**src/rtl/chip8_keypad_scanner.sv**
```systemverilog
`default_nettype none
// ============================================================================
// Module   : chip8_keypad_scanner
// Purpose  : Scans a 4x4 hex keypad matrix one active-low column at a time.
//            The row inputs are synchronised and assembled into a 16-bit frame.
//            A frame is committed to keys_raw only after it has been seen
//            identically for DEBOUNCE_FRAMES consecutive frames.
// Ports    : clk          - system clock (single domain)
//            reset        - synchronous, active-high reset
//            row_n[3:0]   - matrix rows, active-low, asynchronous to clk
//            col_n[3:0]   - matrix column drive, active-low, one-hot low
//            keys_raw     - debounced key vector, bit n = hex key n held
//            keys_changed - one-cycle pulse in the cycle keys_raw changes
// Revision : 1.0 - initial release
// ============================================================================
module chip8_keypad_scanner #(
    parameter int SCAN_DIV        = 1000,
    parameter int DEBOUNCE_FRAMES = 4
) (
    input  logic        clk,
    input  logic        reset,
    input  logic [3:0]  row_n,
    output logic [3:0]  col_n,
    output logic [15:0] keys_raw,
    output logic        keys_changed
);

    // ------------------------------------------------------------------------
    // Constants
    // ------------------------------------------------------------------------
    localparam int               c_div_w    = (SCAN_DIV > 1) ? $clog2(SCAN_DIV) : 1;
    localparam logic [c_div_w-1:0] c_div_last = c_div_w'(SCAN_DIV - 1);
    localparam logic [3:0]       c_debounce = 4'(DEBOUNCE_FRAMES);

    // ------------------------------------------------------------------------
    // Elaboration-time parameter checks
    // ------------------------------------------------------------------------
    generate
        if (SCAN_DIV < 4) begin : g_bad_scan_div
            $error("chip8_keypad_scanner: SCAN_DIV must be >= 4");
        end
        if ((DEBOUNCE_FRAMES < 1) || (DEBOUNCE_FRAMES > 15)) begin : g_bad_debounce
            $error("chip8_keypad_scanner: DEBOUNCE_FRAMES must be in 1..15");
        end
    endgenerate

    // ------------------------------------------------------------------------
    // Key position lookup: hex key -> matrix row / column.
    // Layout (rows top to bottom, columns left to right):
    //   r0: 1 2 3 C
    //   r1: 4 5 6 D
    //   r2: 7 8 9 E
    //   r3: A 0 B F
    // ------------------------------------------------------------------------
    function automatic logic [1:0] key_row(input int k);
        case (k)
            1, 2, 3, 12:   key_row = 2'd0;
            4, 5, 6, 13:   key_row = 2'd1;
            7, 8, 9, 14:   key_row = 2'd2;
            default:       key_row = 2'd3;   // 10, 0, 11, 15
        endcase
    endfunction

    function automatic logic [1:0] key_col(input int k);
        case (k)
            1, 4, 7, 10:   key_col = 2'd0;
            2, 5, 8, 0:    key_col = 2'd1;
            3, 6, 9, 11:   key_col = 2'd2;
            default:       key_col = 2'd3;   // 12, 13, 14, 15
        endcase
    endfunction

    // ------------------------------------------------------------------------
    // State
    // ------------------------------------------------------------------------
    logic [3:0]         r_row_meta;
    logic [3:0]         r_row_s;
    logic [c_div_w-1:0] r_div_cnt;
    logic [1:0]         r_col;
    logic [15:0]        r_frame;
    logic [15:0]        r_candidate;
    logic [3:0]         r_stable_cnt;
    logic [15:0]        r_keys_raw;
    logic               r_keys_changed;

    logic               w_sample;
    logic               w_frame_end;
    logic [15:0]        w_frame_next;
    logic [3:0]         w_stable_next;
    logic               w_commit;

    // The last cycle of each column is the sample cycle; the sample cycle of
    // column 3 closes the frame.
    assign w_sample    = (r_div_cnt == c_div_last);
    assign w_frame_end = w_sample && (r_col == 2'd3);

    // ------------------------------------------------------------------------
    // Frame assembly: on the sample cycle, the four keys of the active column
    // take the inverted synchronised rows; all other bits hold. Every bit is
    // rewritten once per frame, so the frame never needs clearing.
    // ------------------------------------------------------------------------
    generate
        for (genvar k = 0; k < 16; k++) begin : g_key
            localparam logic [1:0] c_row = key_row(k);
            localparam logic [1:0] c_col = key_col(k);

            assign w_frame_next[k] = (w_sample && (r_col == c_col)) ?
                                     ~r_row_s[c_row] : r_frame[k];
        end
    endgenerate

    // ------------------------------------------------------------------------
    // Debounce evaluation, using the complete frame including the column-3
    // bits captured this cycle. After evaluation the candidate always equals
    // the new frame, so the commit compares the frame itself to keys_raw.
    // ------------------------------------------------------------------------
    always_comb begin
        w_stable_next = r_stable_cnt;
        w_commit      = 1'b0;

        if (w_frame_next != r_candidate) begin
            w_stable_next = 4'd1;
        end else if (r_stable_cnt >= c_debounce) begin
            w_stable_next = c_debounce;
        end else begin
            w_stable_next = r_stable_cnt + 4'd1;
        end

        // Comparing against keys_raw suppresses repeat pulses for a held vector
        // and ignores a bounce that settles back to the committed value.
        w_commit = w_frame_end && (w_stable_next == c_debounce) &&
                   (w_frame_next != r_keys_raw);
    end

    // ------------------------------------------------------------------------
    // Sequential state
    // ------------------------------------------------------------------------
    always_ff @(posedge clk) begin
        if (reset) begin
            r_row_meta     <= 4'hF;
            r_row_s        <= 4'hF;
            r_div_cnt      <= '0;
            r_col          <= 2'd0;
            r_frame        <= 16'h0000;
            r_candidate    <= 16'h0000;
            r_stable_cnt   <= 4'd0;
            r_keys_raw     <= 16'h0000;
            r_keys_changed <= 1'b0;
        end else begin
            // Two-stage synchroniser for the asynchronous row inputs.
            r_row_meta <= row_n;
            r_row_s    <= r_row_meta;

            // Column timing: the column advances on the same edge the divider
            // wraps, so col_n changes right after the sample cycle.
            if (w_sample) begin
                r_div_cnt <= '0;
                r_col     <= r_col + 2'd1;
            end else begin
                r_div_cnt <= r_div_cnt + 1'b1;
            end

            r_frame <= w_frame_next;

            if (w_frame_end) begin
                r_candidate  <= w_frame_next;
                r_stable_cnt <= w_stable_next;
            end

            r_keys_changed <= w_commit;
            if (w_commit) begin
                r_keys_raw <= w_frame_next;
            end
        end
    end

    // ------------------------------------------------------------------------
    // Outputs
    // ------------------------------------------------------------------------
    assign col_n        = ~(4'b0001 << r_col);
    assign keys_raw     = r_keys_raw;
    assign keys_changed = r_keys_changed;

endmodule
`default_nettype wire

```
**config.mk**
```make
export PLATFORM = ihp-sg13g2
export DESIGN_NAME = chip8_keypad_scanner
export DESIGN_NICKNAME = d
export VERILOG_FILES = /design/src/rtl/chip8_keypad_scanner.sv
export SDC_FILE = /design/constraint.sdc
export NUM_CORES = 1
export LEC_CHECK = 0
export ABC_AREA = 1
export CORE_UTILIZATION = 50
export CTS_CLUSTER_DIAMETER = 100
export DETAILED_ROUTE_END_ITERATION = 10
export DONT_BUFFER_PORTS = 1
export PLACE_DENSITY = 0.7
export SLEW_MARGIN = 20
export SYNTH_ARGS = -nofsm -noshare
export SYNTH_HDL_FRONTEND = slang
export SYNTH_SLANG_ARGS = --single-unit
```
**constraint.sdc**
```tcl
create_clock -name clk -period 2 [get_ports clk]
set_input_delay 0.2 -clock clk [delete_from_list [all_inputs] [get_ports clk]]
set_output_delay 0.2 -clock clk [all_outputs]
set_load 0.05 [all_outputs]
```
==> key figures <==
Run status
  • Status: finished with violations
  • Failing checks: max-fanout violations

Routing
  • WL final: ~13000 um
  • Drt first pass iters: 4
  • # DRC: 0
  • Routed via count: roughly 3300
  • Drt first-iter violations: about 120
  • DRT antenna net count: 0
  • Drt wl/cell: about 20 um
  • Vias per cell: roughly 5

Timing
  • Final period utilization: 97.7%
  • Fin worst setup slack: between 0.04 and 0.05 ns
  • Unrepaired setup endpoints after global routing: yes
  • Fmax: 0.512 GHz
  • Max-fanout violation count: 1
  • Setup-failing EPs final: 0
  • Slew @ Worst Pin: approximately 0.28 ns
  • Setup Skew: just under 0.008 ns
  • Slew Limit Headroom: around nine tenths
  • Final Hold Viols: 0
  • Setup TNS Final: 0 ns
  • Slew Viols, Final: 0
  • Final min period: a little under 2 ns

Die
  • IO Pins: 27
  • Initial core utilization: a little over half
  • Rows: 30
  • Die Height: roughly 150 um
  • Std-Cell Core Area: ~0.013 mm2
  • Die area: roughly 0.023 mm2
  • Chip Width: around 150 um
  • Well Taps: 0

Cells and area
  • Fillers: slightly above 700
  • Layout Nets: roughly 630
  • Layout area overhead: 22.6%
  • Most frequent cells in the layout: nand2_1, tiehi, inv_1
  • Ant. Diodes: 0
  • Share of layout cells above drive strength 1: 18.1%
  • Commonest non-fill, non-tap cell in the layout: nand2_1

Critical path
  • Crit-path slowest cell: dfrbpq_2
  • Crit-path cells: nand3_1, nor2_2, buf_8, nand3_1, buf_2, nand2_1, nand2_1, xnor2_1, nand2_1, nor2_2, nand2_2, nor3_2, nand2_2, buf_2, nand2_2, nand2_1, nor2b_1
  • WP data arrival: 2.17 ns
  • CP Launch Type: register
  • WP buf/inv: 3
  • Crit-path max FO: 5
  • Slowest Stage Delay on Critical Path: around 0.2 ns
  • Worst EP required: between 2 and 2.5 ns
  • CP endpoint kind: register
  • Most numerous cell on the critical path: nand2_1
  • Delay-heaviest family, CP: simple AND/OR/NAND/NOR gates
  • Setup Crit Path Kind: reg2reg

Synthesis
  • Post-synthesis instance area: between 0.006 and 0.007 mm2
  • Syn_area_per_cell: 14.7 um2
  • Synth unique cells: 23
  • Top cells by area, synth: dfrbpq_1, nand2_1, nor2_1
  • Seq cells post-synth: between 70 and 80
  • Ys Warns: 1
  • Area leader, netlist: dfrbpq_1
  • Share of the synthesized area in the top cell type: 50.5%
  • Sequential element share of the synthesized area: 50.5%
  • Gate Count Post-Synth: about 470

Pwr
  • PD cells: roughly 350 mW/mm2
  • VDD IR max: between 6000 and 7000 uV
  • LEAKAGE: 0.337 uW

CTS
  • TritonCTS Buffers: 17
  • CTS sink count: slightly above 70
  • H-Tree Depth: 4
  • Worst-path clk slew: approximately 0.03 ns
  • Clock buffer depth: 2
  • Root Buffer: buf_4
  • CTS tree: done
  • Worst-Skew Late Latency: approximately 0.34 ns

Placed design
  • Final Wtd Congestion: ~0.46
  • DPL Wire Length: 9670 um
  • IO Port Bufs: 0
  • Pre-CTS WS: -0.00145 ns

Global routing
  • Vias in the first global route: around 3300
  • Gr usage total: ~8%
  • First-pass GRT wire length: a little over 20000 um
  • Initial antenna violation count: 0
  • Grt ovf: 0
  • Largest net degree at the start of global routing: 20

Run
  • Max_cap viols: 0

Hold path
  • Hold Crit Class: in2reg
where the power goes:
group | internal (uW) | switching, uW | total [uW]
Combinational | 15.2 | 39.8 | 55.0
Clock | 614 | 394 | 1010
Sequential | 1950 | 3.55 | 1950
Total | 2570 | 437 | 3010
worst reg2reg max path, delay by kind of cell, from the launching register on:
family                 cells  stage delay (ns)
XOR/XNOR                   1             0.12
buffers and inverters      3             0.37
flip-flops                 1             0.20
AND/OR/NAND/NOR           13             1.16
layer usage:
| metal | GRT usage, % | vias to the layer above | wire length, um |
|---|---|---|---|
| Metal4 | 0 | 2 | 327 |
| Metal2 | 18.5 | 1417 | 6950 |
| Metal3 | 13.2 | 58 | 5650 |
| Metal1 | - | 1775 | - |
| Metal5 | 0 | - | 20 |
synth_stat cells:
library cell and n:
nand2_1 93, dfrbpq_1 72, nor2_1 63, inv_1 62
nand2_2 29, nand3_1 29, xnor2_1 19, nand4_1 17
a21oi_1 15, o21ai_1 14, nand2b_1 11, nor2b_2 9
nor3_1 9, nor2_2 8, nor2b_1 6, buf_8 5
buf_1 4, buf_2 2, buf_4 2, inv_2 2
a221oi_1 1, nor3_2 1, tiehi 1
state kept, by name (all words and copies together), names as in the netlist:
register / count
r_row_s: 4
r_col: 2
r_frame: 16
r_row_meta: 4
r_div_cnt: 10
keys_changed: 1
keys_raw: 16
r_stable_cnt: 3
r_candidate: 16
path summary, 6_finish.rpt:
| path | start | to | slack (ns) | cells after the start |
|---|---|---|---|---|
| hold reg to reg | r_row_meta[1] | r_row_s[1] | 0.26 | 1 |
| hold / removal | reset | r_stable_cnt[1] | 0.05 | 3 |
| setup / recovery | r_div_cnt[0] | keys_raw[5] | 0.05 | 17 |
| setup reg to reg | r_div_cnt[0] | keys_raw[5] | 0.05 | 17 |
layout make-up:
type                       count  area, um2  area share, %
timing repair buffer          74        724           8.46
clock inverter                 8       43.5          0.509
multi-input combinational    324       2990           34.9
inverter                      64        352           4.11
sequential                    72       3530           41.3
clock buffer                  17        392           4.58
tie                           72        523           6.11
cells by family after synthesis:
group | Yosys count | synth area share (%)
AOI/OAI and AO/OA | 30 | 3.98
xor gates and xnor gates | 19 | 3.95
DFF | 72 | 50.5
buffers and inverters | 77 | 7.82
other | 1 | 0.104
and+or+nand+nor | 275 | 33.6
what timing repair did:
item	4_1_cts	5_1_grt
pin swaps	1	19
hold endpoints to repair	23	0
endpoints found under the setup margin	3	19
setup buffers	2	18
hold buffers	5	0
gates resized for setup	1	39
through the flow:
stage	power, uW	util, %	area, um2	std cells	hold WS [ns]
final	3010	64.2	8560	631	0.0491
after global routing	3100	64.2	8560	631	0.0402
after detailed placement	2010	57.6	7690	578	0.258
after CTS	3030	61.7	8220	610	0.0335
after global placement	2010	57.6	7690	578	0.256
after floorplan	2000	-	7500	545	0.253
(Power assumes the default switching activity.)
